===== src/rtl/riscv_ctrl_pkg.sv =====
// Shared encodings for the multicycle RV32 control path:
// opcodes, ALU ops, FSM states and write-back selects.
package riscv_ctrl_pkg;

  localparam logic [6:0] OP_R      = 7'b0110011;
  localparam logic [6:0] OP_IMM    = 7'b0010011;
  localparam logic [6:0] OP_LOAD   = 7'b0000011;
  localparam logic [6:0] OP_STORE  = 7'b0100011;
  localparam logic [6:0] OP_BRANCH = 7'b1100011;
  localparam logic [6:0] OP_JAL    = 7'b1101111;
  localparam logic [6:0] OP_LUI    = 7'b0110111;

  localparam logic [6:0] F7_BASE = 7'b0000000;
  localparam logic [6:0] F7_ALT  = 7'b0100000;

  typedef enum logic [3:0] {
    ALU_ADD  = 4'd0,
    ALU_SUB  = 4'd1,
    ALU_SLL  = 4'd2,
    ALU_SLT  = 4'd3,
    ALU_SLTU = 4'd4,
    ALU_XOR  = 4'd5,
    ALU_SRL  = 4'd6,
    ALU_SRA  = 4'd7,
    ALU_OR   = 4'd8,
    ALU_AND  = 4'd9
  } alu_op_e;

  typedef enum logic [2:0] {
    S_FETCH,
    S_DECODE,
    S_EXECUTE,
    S_MEM,
    S_WRITEBACK
  } state_e;

  typedef enum logic [1:0] {
    WB_ALU = 2'b00,
    WB_MEM = 2'b01,
    WB_PC4 = 2'b10,
    WB_IMM = 2'b11
  } wb_sel_e;

  typedef struct packed {
    logic [6:0] func7;
    logic [2:0] func3;
    logic [6:0] opcode;
  } ctrl_fields_t;

endpackage


===== src/rtl/alu_decoder.sv =====
// Combinational opcode/func3/func7 decode into ALU op,
// operand-B select and an illegal-instruction flag.
module alu_decoder
  import riscv_ctrl_pkg::*;
#(
  parameter bit SUPPORT_SRAI = 1'b1
) (
  input  logic [6:0] opcode,
  input  logic [2:0] func3,
  input  logic [6:0] func7,
  output alu_op_e    alu_op,
  output logic       sel_bw_imm_rs2,
  output logic       illegal
);

  logic is_r;
  logic alt;
  logic f7_ok;

  assign is_r  = (opcode == OP_R);
  assign alt   = (func7 == F7_ALT);
  assign f7_ok = (func7 == F7_BASE) || alt;

  always_comb begin
    alu_op         = ALU_ADD;
    sel_bw_imm_rs2 = 1'b1;
    illegal        = 1'b0;
    unique case (1'b1)
      opcode == OP_R,
      opcode == OP_IMM: begin
        sel_bw_imm_rs2 = is_r;
        unique case (func3)
          3'b000: begin
            // I-type func7 bits are immediate, so only R checks them
            alu_op  = (is_r && alt) ? ALU_SUB : ALU_ADD;
            illegal = is_r && !f7_ok;
          end
          3'b001: begin
            alu_op  = ALU_SLL;
            illegal = !f7_ok;
          end
          3'b010: alu_op = ALU_SLT;
          3'b011: alu_op = ALU_SLTU;
          3'b100: alu_op = ALU_XOR;
          3'b101: begin
            alu_op  = alt ? ALU_SRA : ALU_SRL;
            illegal = !f7_ok
                   || (!is_r && alt && !SUPPORT_SRAI);
          end
          3'b110: alu_op = ALU_OR;
          default: alu_op = ALU_AND;
        endcase
      end
      opcode == OP_LOAD,
      opcode == OP_STORE,
      opcode == OP_JAL,
      opcode == OP_LUI: sel_bw_imm_rs2 = 1'b0;
      opcode == OP_BRANCH: begin
        alu_op  = ALU_SUB;
        illegal = (func3[2:1] != 2'b00);
      end
      default: illegal = 1'b1;
    endcase
  end

endmodule


===== src/rtl/multicycle_controller.sv =====
// Five-state multicycle control FSM: fetch, decode,
// execute, memory access and register write-back.
module multicycle_controller
  import riscv_ctrl_pkg::*;
#(
  parameter int INSTR_WIDTH  = 32,
  parameter int ALU_OP_WIDTH = 4,
  parameter bit SUPPORT_SRAI = 1'b1
) (
  input  logic                    clk,
  input  logic                    rst_n,
  input  logic [INSTR_WIDTH-1:0]  instruction,
  input  logic                    imem_ack,
  input  logic                    dmem_ack,
  input  logic                    alu_zero,
  output logic                    imem_req,
  output logic                    dmem_req,
  output logic                    dmem_read_en,
  output logic                    dmem_write_en,
  output logic [ALU_OP_WIDTH-1:0] alu_op,
  output logic                    sel_bw_imm_rs2,
  output logic                    regfile_write_enable,
  output logic [1:0]              wr_back_sel,
  output logic                    ir_write,
  output logic                    pc_write,
  output logic                    pc_src,
  output logic                    illegal_instr
);

  state_e       state;
  state_e       state_nxt;
  logic         active;
  ctrl_fields_t ir;
  ctrl_fields_t fld;
  ctrl_fields_t dec_in;
  alu_op_e      dec_op;
  logic         dec_sel;
  logic         dec_ill;
  logic         unused_instr;

  assign unused_instr = ^instruction;

  // active holds requests off for the first cycle after reset
  always_ff @(posedge clk or negedge rst_n) begin
    if (!rst_n) begin
      state  <= S_FETCH;
      active <= 1'b0;
      ir     <= '0;
      fld    <= '0;
    end else begin
      state  <= state_nxt;
      active <= 1'b1;
      if (ir_write) begin
        ir <= '{func7:  instruction[31:25],
                func3:  instruction[14:12],
                opcode: instruction[6:0]};
      end
      if (state == S_DECODE) fld <= ir;
    end
  end

  assign dec_in = (state == S_DECODE) ? ir : fld;

  alu_decoder #(
    .SUPPORT_SRAI(SUPPORT_SRAI)
  ) u_alu_decoder (
    .opcode        (dec_in.opcode),
    .func3         (dec_in.func3),
    .func7         (dec_in.func7),
    .alu_op        (dec_op),
    .sel_bw_imm_rs2(dec_sel),
    .illegal       (dec_ill)
  );

  logic is_load;
  logic is_store;
  logic is_br;
  logic taken;

  assign is_load  = (fld.opcode == OP_LOAD);
  assign is_store = (fld.opcode == OP_STORE);
  assign is_br    = (fld.opcode == OP_BRANCH);
  assign taken    = fld.func3[0] ? !alu_zero : alu_zero;

  always_comb begin
    state_nxt            = state;
    imem_req             = 1'b0;
    dmem_req             = 1'b0;
    dmem_read_en         = 1'b0;
    dmem_write_en        = 1'b0;
    alu_op               = '0;
    sel_bw_imm_rs2       = 1'b1;
    regfile_write_enable = 1'b0;
    wr_back_sel          = WB_ALU;
    ir_write             = 1'b0;
    pc_write             = 1'b0;
    pc_src               = 1'b0;
    illegal_instr        = 1'b0;
    unique case (state)
      S_FETCH: begin
        imem_req = active;
        if (active && imem_ack) begin
          ir_write  = 1'b1;
          state_nxt = S_DECODE;
        end
      end
      S_DECODE: begin
        if (dec_ill) begin
          illegal_instr = 1'b1;
          pc_write      = 1'b1;
          state_nxt     = S_FETCH;
        end else begin
          state_nxt = S_EXECUTE;
        end
      end
      S_EXECUTE: begin
        alu_op         = ALU_OP_WIDTH'(dec_op);
        sel_bw_imm_rs2 = dec_sel;
        unique case (1'b1)
          is_load || is_store: state_nxt = S_MEM;
          is_br: begin
            pc_write  = 1'b1;
            pc_src    = taken;
            state_nxt = S_FETCH;
          end
          default: state_nxt = S_WRITEBACK;
        endcase
      end
      S_MEM: begin
        alu_op         = ALU_OP_WIDTH'(dec_op);
        sel_bw_imm_rs2 = dec_sel;
        dmem_req       = 1'b1;
        dmem_read_en   = is_load;
        dmem_write_en  = is_store;
        if (dmem_ack) begin
          pc_write  = is_store;
          state_nxt = is_load ? S_WRITEBACK : S_FETCH;
        end
      end
      S_WRITEBACK: begin
        alu_op               = ALU_OP_WIDTH'(dec_op);
        sel_bw_imm_rs2       = dec_sel;
        regfile_write_enable = 1'b1;
        pc_write             = 1'b1;
        unique case (fld.opcode)
          OP_LOAD: wr_back_sel = WB_MEM;
          OP_JAL: begin
            wr_back_sel = WB_PC4;
            pc_src      = 1'b1;
          end
          OP_LUI:  wr_back_sel = WB_IMM;
          default: wr_back_sel = WB_ALU;
        endcase
        state_nxt = S_FETCH;
      end
      default: state_nxt = S_FETCH;
    endcase
  end

endmodule


===== config.mk =====
export PLATFORM = asap7
export DESIGN_NAME = multicycle_controller
export DESIGN_NICKNAME = d
export VERILOG_FILES = /design/src/rtl/riscv_ctrl_pkg.sv /design/src/rtl/alu_decoder.sv /design/src/rtl/multicycle_controller.sv
export SDC_FILE = /design/constraint.sdc
export NUM_CORES = 1
export LEC_CHECK = 0
export BUFFER_PORTS_ARGS = -buffer_cell BUFx3_ASAP7_75t_R
export CORE_ASPECT_RATIO = 0.9
export CORE_UTILIZATION = 50
export CORNER = BC
export DETAILED_ROUTE_END_ITERATION = 8
export PLACE_DENSITY = 0.75
export SKIP_CTS_REPAIR_TIMING = 1
export SLEW_MARGIN = 0
export SYNTH_ARGS = -nofsm -noshare
export SYNTH_HDL_FRONTEND = slang
export SYNTH_SLANG_ARGS = --single-unit

===== constraint.sdc =====
# times in ps, capacitances in fF
create_clock -name clk -period 270 [get_ports clk]
set_input_delay 40.5 -clock clk [delete_from_list [all_inputs] [get_ports clk]]
set_output_delay 40.5 -clock clk [all_outputs]
set_load 0.5 [all_outputs]

==> results of run 1 <==
## cell type report
| class | count | area (um^2) |
|---|---|---|
| inverters | 21 | 0.991 |
| clock buffers | 6 | 0.539 |
| repair buffers | 61 | 5.45 |
| well taps | 54 | 1.57 |
| flip-flops and latches | 38 | 14.4 |
| multi-input cells | 157 | 15.3 |
| tie cells | 39 | 1.71 |
| fillers | 344 | 20.7 |
## per-stage QoR
stage	instances	cell area (um^2)
floorplan	265	33.2
global placement	365	38.8
detailed placement	365	38.8
CTS	371	39.3
global route	376	39.9
finish	376	39.9
## worst min-delay path by stage
stage | to | slack (ps) | cells after the start
after floorplan | active$_DFF_PN0_ | 24 | 0
after global placement | fld[15]$_DFF_PN0_ | 38 | 1
after detailed placement | fld[13]$_DFF_PN0_ | 39 | 1
after CTS | ir[15]$_DFFE_PN0P_ | 11 | 2
after global routing | ir[15]$_DFFE_PN0P_ | 9 | 2
final | ir[2]$_DFFE_PN0P_ | 10 | 1
## cells in the mapped netlist
cell type | n | area, um^2
AO32x1 | 3 | 0.350
OR3x1 | 7 | 0.612
OAI21x1 | 1 | 0.117
AND3x1 | 16 | 1.40
AOI21x1 | 13 | 1.52
AO221x1 | 3 | 0.437
AO21x1 | 25 | 2.19
INVx1 | 19 | 0.831
INVx4 | 1 | 0.0875
INVx3 | 1 | 0.0729
XNOR2x2 | 1 | 0.160
NOR2x1 | 22 | 1.92
NAND2x1 | 11 | 0.962
OR4x1 | 2 | 0.204
AND2x2 | 20 | 1.75
OA21x2 | 11 | 1.12
OR2x2 | 1 | 0.0875
OAI22x1 | 1 | 0.146
BUFx6f | 1 | 0.146
AND5x1 | 4 | 0.467
XNOR2x1 | 1 | 0.175
DFFASRHQNx1 | 38 | 14.4
BUFx3 | 2 | 0.175
OR5x1 | 1 | 0.117
BUFx2 | 6 | 0.437
OR3x2 | 1 | 0.102
TIEHIx1 | 1 | 0.0437
AO21x2 | 1 | 0.102
BUFx4f | 1 | 0.117
AND4x1 | 10 | 1.02
AND3x2 | 1 | 0.102
OA211x2 | 1 | 0.117
## flip-flops by register name (all words and copies together), names as in the netlist
signal  count
ir         17
active      1
state       3
fld        17
## logic make-up (layout without fill, tap and decap cells)
| kind of cell | after synthesis | count (layout) | synth area share |
|---|---|---|---|
| flip-flops | 38 | 38 | 0.457 |
| AO/OA/AOI/OAI | 59 | 59 | 0.194 |
| XOR/XNOR | 2 | 2 | 0.0106 |
| other | 1 | 39 | 0.00139 |
| buffers and inverters | 31 | 88 | 0.0593 |
| AND/OR/NAND/NOR | 96 | 96 | 0.278 |
## cell usage in the layout, fill, tap and decap left out, types with 6 or more instances in the layout
cell	n
NAND2x1	11
AOI21x1	13
OR3x1	6
NOR2x1	22
TIEHIx1	39
AND2x2	19
INVx1	19
AND3x1	16
AO21x1	25
DFFASRHQNx1	38
OA21x2	11
BUFx3	58
AND4x1	10
## critical path: stages (launching register included)
cell and delay [ps]:
DFFASRHQNx1 59, INVx4 7, OR3x2 27, BUFx6f 17, AO21x1 20, OA21x2 17, AND2x4 14, AO32x1 28
AO21x2 20, BUFx3 12
## power by group through the flow
stage | Combinational [mW] | Sequential [mW] | Clock (mW)
floorplan | 0.182 | 0.309 | 0
global placement | 0.236 | 0.309 | 0
detailed placement | 0.238 | 0.310 | 0
CTS | 0.238 | 0.304 | 0.108
global route | 0.258 | 0.308 | 0.112
finish | 0.247 | 0.304 | 0.107
## layer usage
metal,wire length (um),share of wire
M4,52,0.087
M6,0,0
M3,295,0.49
M7,0,0
M5,22,0.037
M2,230,0.38
==> run summary, run 1 <==
Status: complete, but fails checks
Failing checks: negative setup slack
Sequential Power Share: 0.463
Least-Margin Pin Slew: 86.9 ps
Tot Pwr: 658 uW
Yosys cell types: 32
Clk slew on worst S/H paths: 24 ps
Setup Viol. Count Final: 7
Ant. Diodes: 0
Syn Std Cell Area: 31.5 um^2
Clk pwr share: 0.162
Achievable Freq: 3300 MHz
Number of vias per cell: 6.24
Setup WS post-layout: -32.9 ps
Rel. slew slack: 0.729
Clock Skews: 3.47 ps
CTS Buffer Depth: 2
Yosys warns: 1
R2R Path End: state[1]$_DFFE_PN0P_
CTS Sinks: 38
Final core occ: 0.658
Critical path required time: 230 ps
Max Slew Vio Count: 0
Die area: 98.8 um^2
I/O pin cnt: 53
First-pass iteration count of the detailed router: 4
Final TNS setup: -128 ps
Post-synthesis sequential area ratio: 0.457
Fraction of layout cells with a size suffix above 1: 0.332
Worst path arrival time: 262 ps
GPL Wtd Cong: 0.537
Synthesis-stage register bit count: 38
Critical Path Source: state[1]$_DFFE_PN0P_
Worst-case reg-to-reg path depth: 9
Reg2Reg Setup Slack: 43 ps
Area grow syn2layout: 26.8%
Worst reg2reg startpoint: state[1]$_DFFE_PN0P_
GRT Residual Overflow: 0
Hold Slack: 10.4 ps
Worst skew pair latency: 38 ps
Final Net Count: 360
Total wire length: 600 um
Kind of critical path: reg2out
Post-route ant nets: 0
Comb power frac: 0.375
Worst Setup Start Kind: register
GRT M4 Usage: 0.0255
Sw power: 235 uW
Hold Path Class: in2async
Root Driver: BUFx2
P_leak: 21.8 nW
Final Hold Viols: 0
Total number of vias: 2347
Setup WS pre-CTS: 6.11 ps
Core Area: 60.6 um^2
GRT busiest layer: M3
Starting density of the core: 0.519
Clock tree from TritonCTS: done
Iteration-0 DRC Markers: 79
Cell count after synthesis: 227
I/O Buffers: 37
CTS buffer count: 5
Final Critical Period: 303 ps
Wire length per cell: 1.60 um
Vias in the first global route: 2291
Post-Syn Area per Cell: 0.139 um^2
RSZ-0062 raised after global routing: true
Max cap viols: 0
Worst setup endpoint: pc_write
Dpl hpwl: 461 um
# H-tree levels: 2
Int Pwr: 423 uW
Placement row count: 27
Die Wd: 10.4 um
Pin count of the biggest net entering global routing: 39
# DRC: 0
Global routing usage on M3: 0.167
GRT Resource Usage Total: 0.0787
Fin crit share: 1.12
PwrDens: 16500 nW/um^2
Global-route wire length before repair: 1010 um
Setup crit end kind: output pin
M2 Use GR: 0.166
Switching share of power: 0.357
Crit Path Max Fanout: 9
Die Ht: 9.53 um
VDD IR max: 3260 uV
(Power assumes the default switching activity.)
==> run 2: changes to the inputs <==
--- a/config.mk
+++ b/config.mk
@@ -5,12 +5,13 @@
 export SDC_FILE = /design/constraint.sdc
 export NUM_CORES = 1
 export LEC_CHECK = 0
+export ABC_AREA = 1
 export BUFFER_PORTS_ARGS = -buffer_cell BUFx3_ASAP7_75t_R
 export CORE_ASPECT_RATIO = 0.9
 export CORE_UTILIZATION = 50
 export CORNER = BC
 export DETAILED_ROUTE_END_ITERATION = 8
-export PLACE_DENSITY = 0.75
+export PLACE_DENSITY = 0.74
 export SKIP_CTS_REPAIR_TIMING = 1
 export SLEW_MARGIN = 0
 export SYNTH_ARGS = -nofsm -noshare
==> constraint.sdc (replaced) <==
# times in ps, capacitances in fF
create_clock -name clk -period 270 [get_ports clk]
set_input_delay 40.5 -clock clk [delete_from_list [all_inputs] [get_ports clk]]
set_output_delay 40.5 -clock clk [all_outputs]
set_load 2 [all_outputs]
==> run 2 against run 1 <==
Effect of this change: the run still ends with negative setup slack unresolved; wire length is 6.8% higher; sequential share of layout area is 5.0 points lower; clock-buffer cell count stayed put; setup slack worse by 20 ps; cell area is 16% higher; combinational power grew to 4.4 times the previous value; synthesized cell count is 18% higher; critical endpoint unchanged; largest cell class unchanged; highest routed layer unchanged.
==> run summary, run 2 <==
Max Slew Vio Count: 0 (unchanged)
Synth area leaders: DFFASRHQNx1 (39%), OAI21x1 (9.8%), NOR2x1 (7.1%)
Sequential Power Share: 0.278 (-0.185)
Clk slew on worst S/H paths: 28 ps (+4 ps)
Post-placement cell count: 419 (+15%)
Synthesis-stage register bit count: 38 (unchanged)
Die Wd: 11.1 um (+6.8%)
Worst-case reg-to-reg path depth: 13 (+4)
Cell count after synthesis: 267 (+18%)
Clk pwr share: 0.072 (-0.090)
Post-synthesis sequential area ratio: 0.389 (-0.0683)
Total wire length: 641 um (+6.8%)
Area grow syn2layout: 25.2%
Commonest non-fill, non-tap cell in the layout: BUFx3
I/O Buffers: 37 (unchanged)
Starting density of the core: 0.524 (+0.00479)
RSZ-0062 raised after global routing: true
GRT Residual Overflow: 0 (unchanged)
Rel. slew slack: 0.737 (+0.00812)
Worst skew pair latency: 39 ps (about the same)
Root Driver: BUFx2
Yosys cell types: 30 (-6.3%)
Xor/xnor share of the synthesized area: 0.00433 (-0.00632)
Core Area: 70.6 um^2 (+16%)
Post-route ant nets: 0 (unchanged)
GPL Wtd Cong: 0.538 (+0.20%)
Global-route wire length before repair: 1050 um (+4.5%)
Iteration-0 DRC Markers: 41 (-48%)
Vias in the first global route: 2353 (+2.7%)
Compound-Gate Fraction of Synth Area: 0.180 (-0.0135)
Fin crit share: 1.20 (+0.0741)
GRT Resource Usage Total: 0.0732 (-0.00547)
Int Pwr: 886 uW (+110%)
Sw power: 779 uW (+230%)
Worst path arrival time: 282 ps (+20 ps)
First-pass iteration count of the detailed router: 4 (unchanged)
Hold Path Class: in2async
Comb power frac: 0.650 (+0.275)
Die Ht: 10.2 um (+6.6%)
Post-synth top flop: DFFASRHQNx1
Failing checks: negative setup slack
Die area: 112 um^2 (+14%)
Final Critical Period: 323 ps (+20.0 ps)
Final Net Count: 413 (+15%)
Least-Margin Pin Slew: 84.3 ps (-2.60 ps)
PwrDens: 35900 nW/um^2 (+120%)
Achievable Freq: 3100 MHz (-6.2%)
Biggest regs: fld: 17 flops, ir: 17 flops, state: 3 flops
Syn Std Cell Area: 37.0 um^2 (+18%)
Simple-gate portion of the synthesized area: 0.319 (+0.0409)
Most common cell in the netlist: DFFASRHQNx1
CTS Sinks: 38 (unchanged)
Pin count of the biggest net entering global routing: 39 (unchanged)
CTS Buffer Depth: 2 (unchanged)
P_leak: 24.4 nW (+12%)
Max cap viols: 0 (unchanged)
Dpl hpwl: 516 um (+12%)
Yosys warns: 1 (unchanged)
Async SR Flop Fraction: 1.00 (unchanged)
Final core occ: 0.656 (-0.00228)
Critical path required time: 230 ps (about the same)
Synth top area share: 0.389 (-0.0683)
Final Hold Viols: 0 (unchanged)
Crit Path Max Fanout: 6 (-3)
Setup crit end kind: output pin
Most frequent cells in the layout: BUFx3 (70), TIEHIx1 (39), DFFASRHQNx1 (38)
Total number of vias: 2555 (+8.9%)
Fraction of layout cells with a size suffix above 1: 0.308 (-0.0246)
Ant. Diodes: 0 (unchanged)
CTS buffer count: 5 (unchanged)
Adder-cell area share of the yosys netlist: 0 (unchanged)
Post-synth top cells: DFFASRHQNx1 (38), INVx1 (36), OAI21x1 (31)
Number of vias per cell: 5.87 (-5.9%)
Setup WS pre-CTS: -8.57 ps (-14.7 ps)
Post-Syn Area per Cell: 0.139 um^2 (about the same)
Setup Viol. Count Final: 7 (unchanged)
Switching share of power: 0.468 (+0.111)
Clock tree from TritonCTS: done
Synth area leader: DFFASRHQNx1
Placement row count: 29 (+7.4%)
Main combinational cell family by area after synthesis: simple AND/OR/NAND/NOR gates
Clock Skews: 4.03 ps (+0.556 ps)
Wire length per cell: 1.47 um (-7.7%)
Worst Setup Start Kind: register
# H-tree levels: 2 (unchanged)
# DRC: 0 (unchanged)
I/O pin cnt: 53 (unchanged)
Non-Filler Instances: 435 (+16%)
Kind of critical path: reg2out
Status: complete, but fails checks
Setup WS post-layout: -52.9 ps (-20.0 ps)
VDD IR max: 7590 uV (+130%)
## run 2: final cells by class
class	count	area, um^2
tie	39	1.71
clock inverter	2	0.146
fill	408	24.3
sequential	38	14.4
inverter	41	1.91
clock buffer	6	0.539
tap	58	1.69
multi-input combinational	174	18.8
timing repair buffer	77	7.14
## run 2: final timing paths
| path | slack (ps) | from | end |
|---|---|---|---|
| worst max-delay path | -53 | state[2]$_DFFE_PN0P_ | pc_write |
| worst min-delay path | 8 | rst_n | ir[10]$_DFFE_PN0P_ |
| worst max register to register | 25 | state[2]$_DFFE_PN0P_ | state[1]$_DFFE_PN0P_ |
| worst min register to register | 46 | fld[13]$_DFF_PN0_ | fld[13]$_DFF_PN0_ |
| max in group asynchronous | 240 | rst_n | fld[1]$_DFF_PN0_ |
| min in group clk | 9 | instruction[31] | ir[16]$_DFFE_PN0P_ |
## run 2: power groups by stage
stage / combinational, mW / sequential, mW / clock [mW]
2_1_floorplan: 0.849 / 0.457 / 0
3_5_place_dp: 1.02 / 0.473 / 0
5_1_grt: 1.13 / 0.470 / 0.126
4_1_cts: 1.03 / 0.466 / 0.121
6_report: 1.08 / 0.463 / 0.119
3_3_place_gp: 1.02 / 0.471 / 0
## run 2: critical path: stages (launching register included)
cell and delay, ps:
DFFASRHQNx1 59, INVx2 15, NOR2x2 13, NAND2x2 22, BUFx6f 19, OAI21x1 9
NAND2x1 13, NOR3x1 18, NOR2x1 13, OAI21x1 11, AO21x2 23, NAND2x2 8
BUFx3 14
## run 2: routing by layer
metal	routed length, um	track usage	vias up	part of all wire
M7	0	0	-	0
M6	0	0	0	0
M5	14	0.0196	0	0.022
M4	73	0.0239	14	0.11
M3	289	0.134	135	0.45
M2	263	0.181	1373	0.41
M1	-	-	1033	-
## run 2: metrics by stage
| stage | power (mW) | hold slack [ps] | setup TNS [ps] | cell area [um^2] |
|---|---|---|---|---|
| after CTS | 1.62 | 8.55 | -373 | 45.4 |
| after detailed placement | 1.50 | 45.6 | -40.0 | 44.7 |
| after floorplan | 1.31 | 23.6 | 0 | 38.7 |
| final | 1.67 | 7.53 | -341 | 46.3 |
| after global routing | 1.73 | 5.05 | -417 | 46.3 |
| after global placement | 1.49 | 45.1 | -28.4 | 44.7 |
## run 2: logic make-up after synthesis
kind of cell / Yosys count
xor gates and xnor gates: 1
other: 1
and+or+nand+nor: 110
buffers and inverters: 54
AOI/OAI and AO/OA: 63
DFF: 38
==> run 3: changes to the inputs <==
==> constraint.sdc (replaced) <==
# times in ps, capacitances in fF
create_clock -name clk -period 270 [get_ports clk]
set_input_delay 40.5 -clock clk [delete_from_list [all_inputs] [get_ports clk]]
set_output_delay 40.5 -clock clk [all_outputs]
set_load 1 [all_outputs]
==> run 3 against run 2 <==
Effect of this change: power decreased by 3.7%; the flow still finishes with violations (negative setup slack); critical path type unchanged; sequential share of layout area is 0.48 points higher; largest cell class unchanged; fmax up 0.90%; non-clock buffer count decreased by 6.
==> run summary, run 3 (same netlist as run 2, synthesis figures left out) <==
Most frequent cells in the layout: BUFx3 (66), TIEHIx1 (39), DFFASRHQNx1 (38)
First-pass iteration count of the detailed router: 2 (-2)
CTS Buffer Depth: 2 (unchanged)
Biggest regs: fld: 17 flops, ir: 17 flops, state: 3 flops
Commonest non-fill, non-tap cell in the layout: BUFx3
Core Area: 70.6 um^2 (unchanged)
Starting density of the core: 0.524 (unchanged)
GRT Residual Overflow: 0 (unchanged)
Die Wd: 11.1 um (unchanged)
FF/Latch Area: 14.4 um^2 (unchanged)
Clock Skews: 3.45 ps (-0.581 ps)
RSZ-0062 raised after global routing: true
GRT busiest layer: M2
Achievable Freq: 3120 MHz (+0.90%)
Placement row count: 29 (unchanged)
Final Critical Period: 320 ps (-2.89 ps)
Post-DP Area: 44.4 um^2 (-0.72%)
Post-route ant nets: 0 (unchanged)
Setup crit end kind: output pin
Non-Filler Instances: 428 (-1.6%)
Post-route cell area: 45.6 um^2 (-1.5%)
Clock tree from TritonCTS: done
Dpl hpwl: 519 um (+0.64%)
Worst Setup Start Kind: register
Post-placement cell count: 416 (-0.72%)
Hold Path Class: in2async
Area grow syn2layout: 23.3%
R2R Path End: state[1]$_DFFE_PN0P_
Kind of critical path: reg2out
Least-Margin Pin Slew: 86.9 ps (+2.66 ps)
Total number of vias: 2541 (-0.55%)
PwrDens: 35100 nW/um^2 (-2.3%)
Filler instances: 382 (-6.4%)
Worst-case reg-to-reg path depth: 14 (+1)
CTS Sinks: 38 (unchanged)
GPL Wtd Cong: 0.533 (-0.98%)
Rel. slew slack: 0.728 (-0.00833)
VDD IR max: 7940 uV (+4.6%)
Iteration-0 DRC Markers: 47 (+15%)
Total wire length: 646 um (+0.78%)
Pin count of the biggest net entering global routing: 39 (unchanged)
Status: complete, but fails checks
P_leak: 24.0 nW (-1.9%)
Number of vias per cell: 5.94 (+1.1%)
Worst path arrival time: 280 ps (-3 ps)
Fraction of layout cells with a size suffix above 1: 0.297 (-0.0104)
Worst reg2reg startpoint: state[2]$_DFFE_PN0P_
GRT Resource Usage Total: 0.0755 (+0.00231)
M2 Use GR: 0.192 (+0.0109)
Setup Viol. Count Final: 7 (unchanged)
Multi-input combinational cell area: 18.8 um^2 (unchanged)
# H-tree levels: 2 (unchanged)
Wire length per cell: 1.51 um (+2.4%)
Die area: 112 um^2 (unchanged)
Critical path required time: 230 ps (about the same)
Fin crit share: 1.19 (-0.0107)
Setup WS post-layout: -50.1 ps (+2.89 ps)
Ant. Diodes: 0 (unchanged)
Worst skew pair latency: 39 ps (about the same)
I/O pin cnt: 53 (unchanged)
Reg2Reg Setup Slack: 16 ps (-9 ps)
CTS buffer count: 5 (unchanged)
Vias in the first global route: 2332 (-0.89%)
Global-route wire length before repair: 1070 um (+1.8%)
Max Slew Vio Count: 0 (unchanged)
Tot Pwr: 1.60 mW (-3.7%)
Die Ht: 10.2 um (unchanged)
Crit Path Max Fanout: 7 (+1)
Clk slew on worst S/H paths: 27 ps (about the same)
Final Hold Viols: 0 (unchanged)
# DRC: 0 (unchanged)
Failing checks: negative setup slack
Max cap viols: 0 (unchanged)
Global routing usage on M3: 0.131 (-0.00341)
I/O Buffers: 37 (unchanged)
Root Driver: BUFx2
GRT M4 Usage: 0.0250 (+0.00107)
Final Net Count: 407 (-1.5%)
-- run 3: report_power, final --
group / internal [mW] / switching, mW / leakage (nW)
registers: 0.360 / 0.104 / 4.41
logic: 0.437 / 0.587 / 19.1
clock network: 0.0438 / 0.0711 / 0.419
total: 0.841 / 0.762 / 24.0
-- run 3: layer usage --
metal,part of all wire,wire [um],up-vias
M4,0.11,73,15
M3,0.43,280,139
M6,0,0,0
M2,0.42,273,1367
M5,0.028,18,0
M1,-,-,1020
M7,0,0,-
-- run 3: layout make-up --
| cell class | instances | area share |
|---|---|---|
| clock buffers | 6 | 0.0118 |
| clock inverters | 1 | 0.00160 |
| inverters | 41 | 0.0422 |
| multi-input cells | 174 | 0.412 |
| flip-flops and latches | 38 | 0.316 |
| well taps | 58 | 0.0371 |
| tie cells | 39 | 0.0374 |
| repair buffers | 71 | 0.142 |
-- run 3: worst max path at each step --
| stage | start | to | slack [ps] |
|---|---|---|---|
| 6_report | state[2]$_DFFE_PN0P_ | pc_write | -50 |
| 5_1_grt | state[2]$_DFFE_PN0P_ | pc_write | -62 |
| 2_1_floorplan | state[2]$_DFFE_PN0P_ | pc_write | 5 |
| 3_3_place_gp | state[2]$_DFFE_PN0P_ | pc_write | -6 |
| 4_1_cts | state[2]$_DFFE_PN0P_ | alu_op[3] | -54 |
| 3_5_place_dp | state[2]$_DFFE_PN0P_ | alu_op[3] | -7 |
-- run 3: through the flow --
stage | setup TNS [ps] | util | hold WS, ps | setup WS [ps]
4_1_cts | -358 | 0.637 | 8.88 | -53.6
6_report | -321 | 0.646 | 6.78 | -50.1
3_5_place_dp | -31.7 | 0.629 | 45.8 | -6.99
5_1_grt | -405 | 0.646 | 4.35 | -62.1
3_3_place_gp | -22.8 | 0.629 | 44.8 | -5.71
2_1_floorplan | 0 | - | 23.6 | 5.34
-- run 3: worst max-delay path, cell delays in order (launching register included) --
cell and delay, ps:
DFFASRHQNx1 58, INVx2 15, NOR2x2 12, NAND2x2 22, BUFx6f 20, OAI21x1 10
NAND2x1 13, NOR3x1 18, NOR2x1 13, OAI21x1 11, AO21x2 23, NAND2x2 8
BUFx3 13
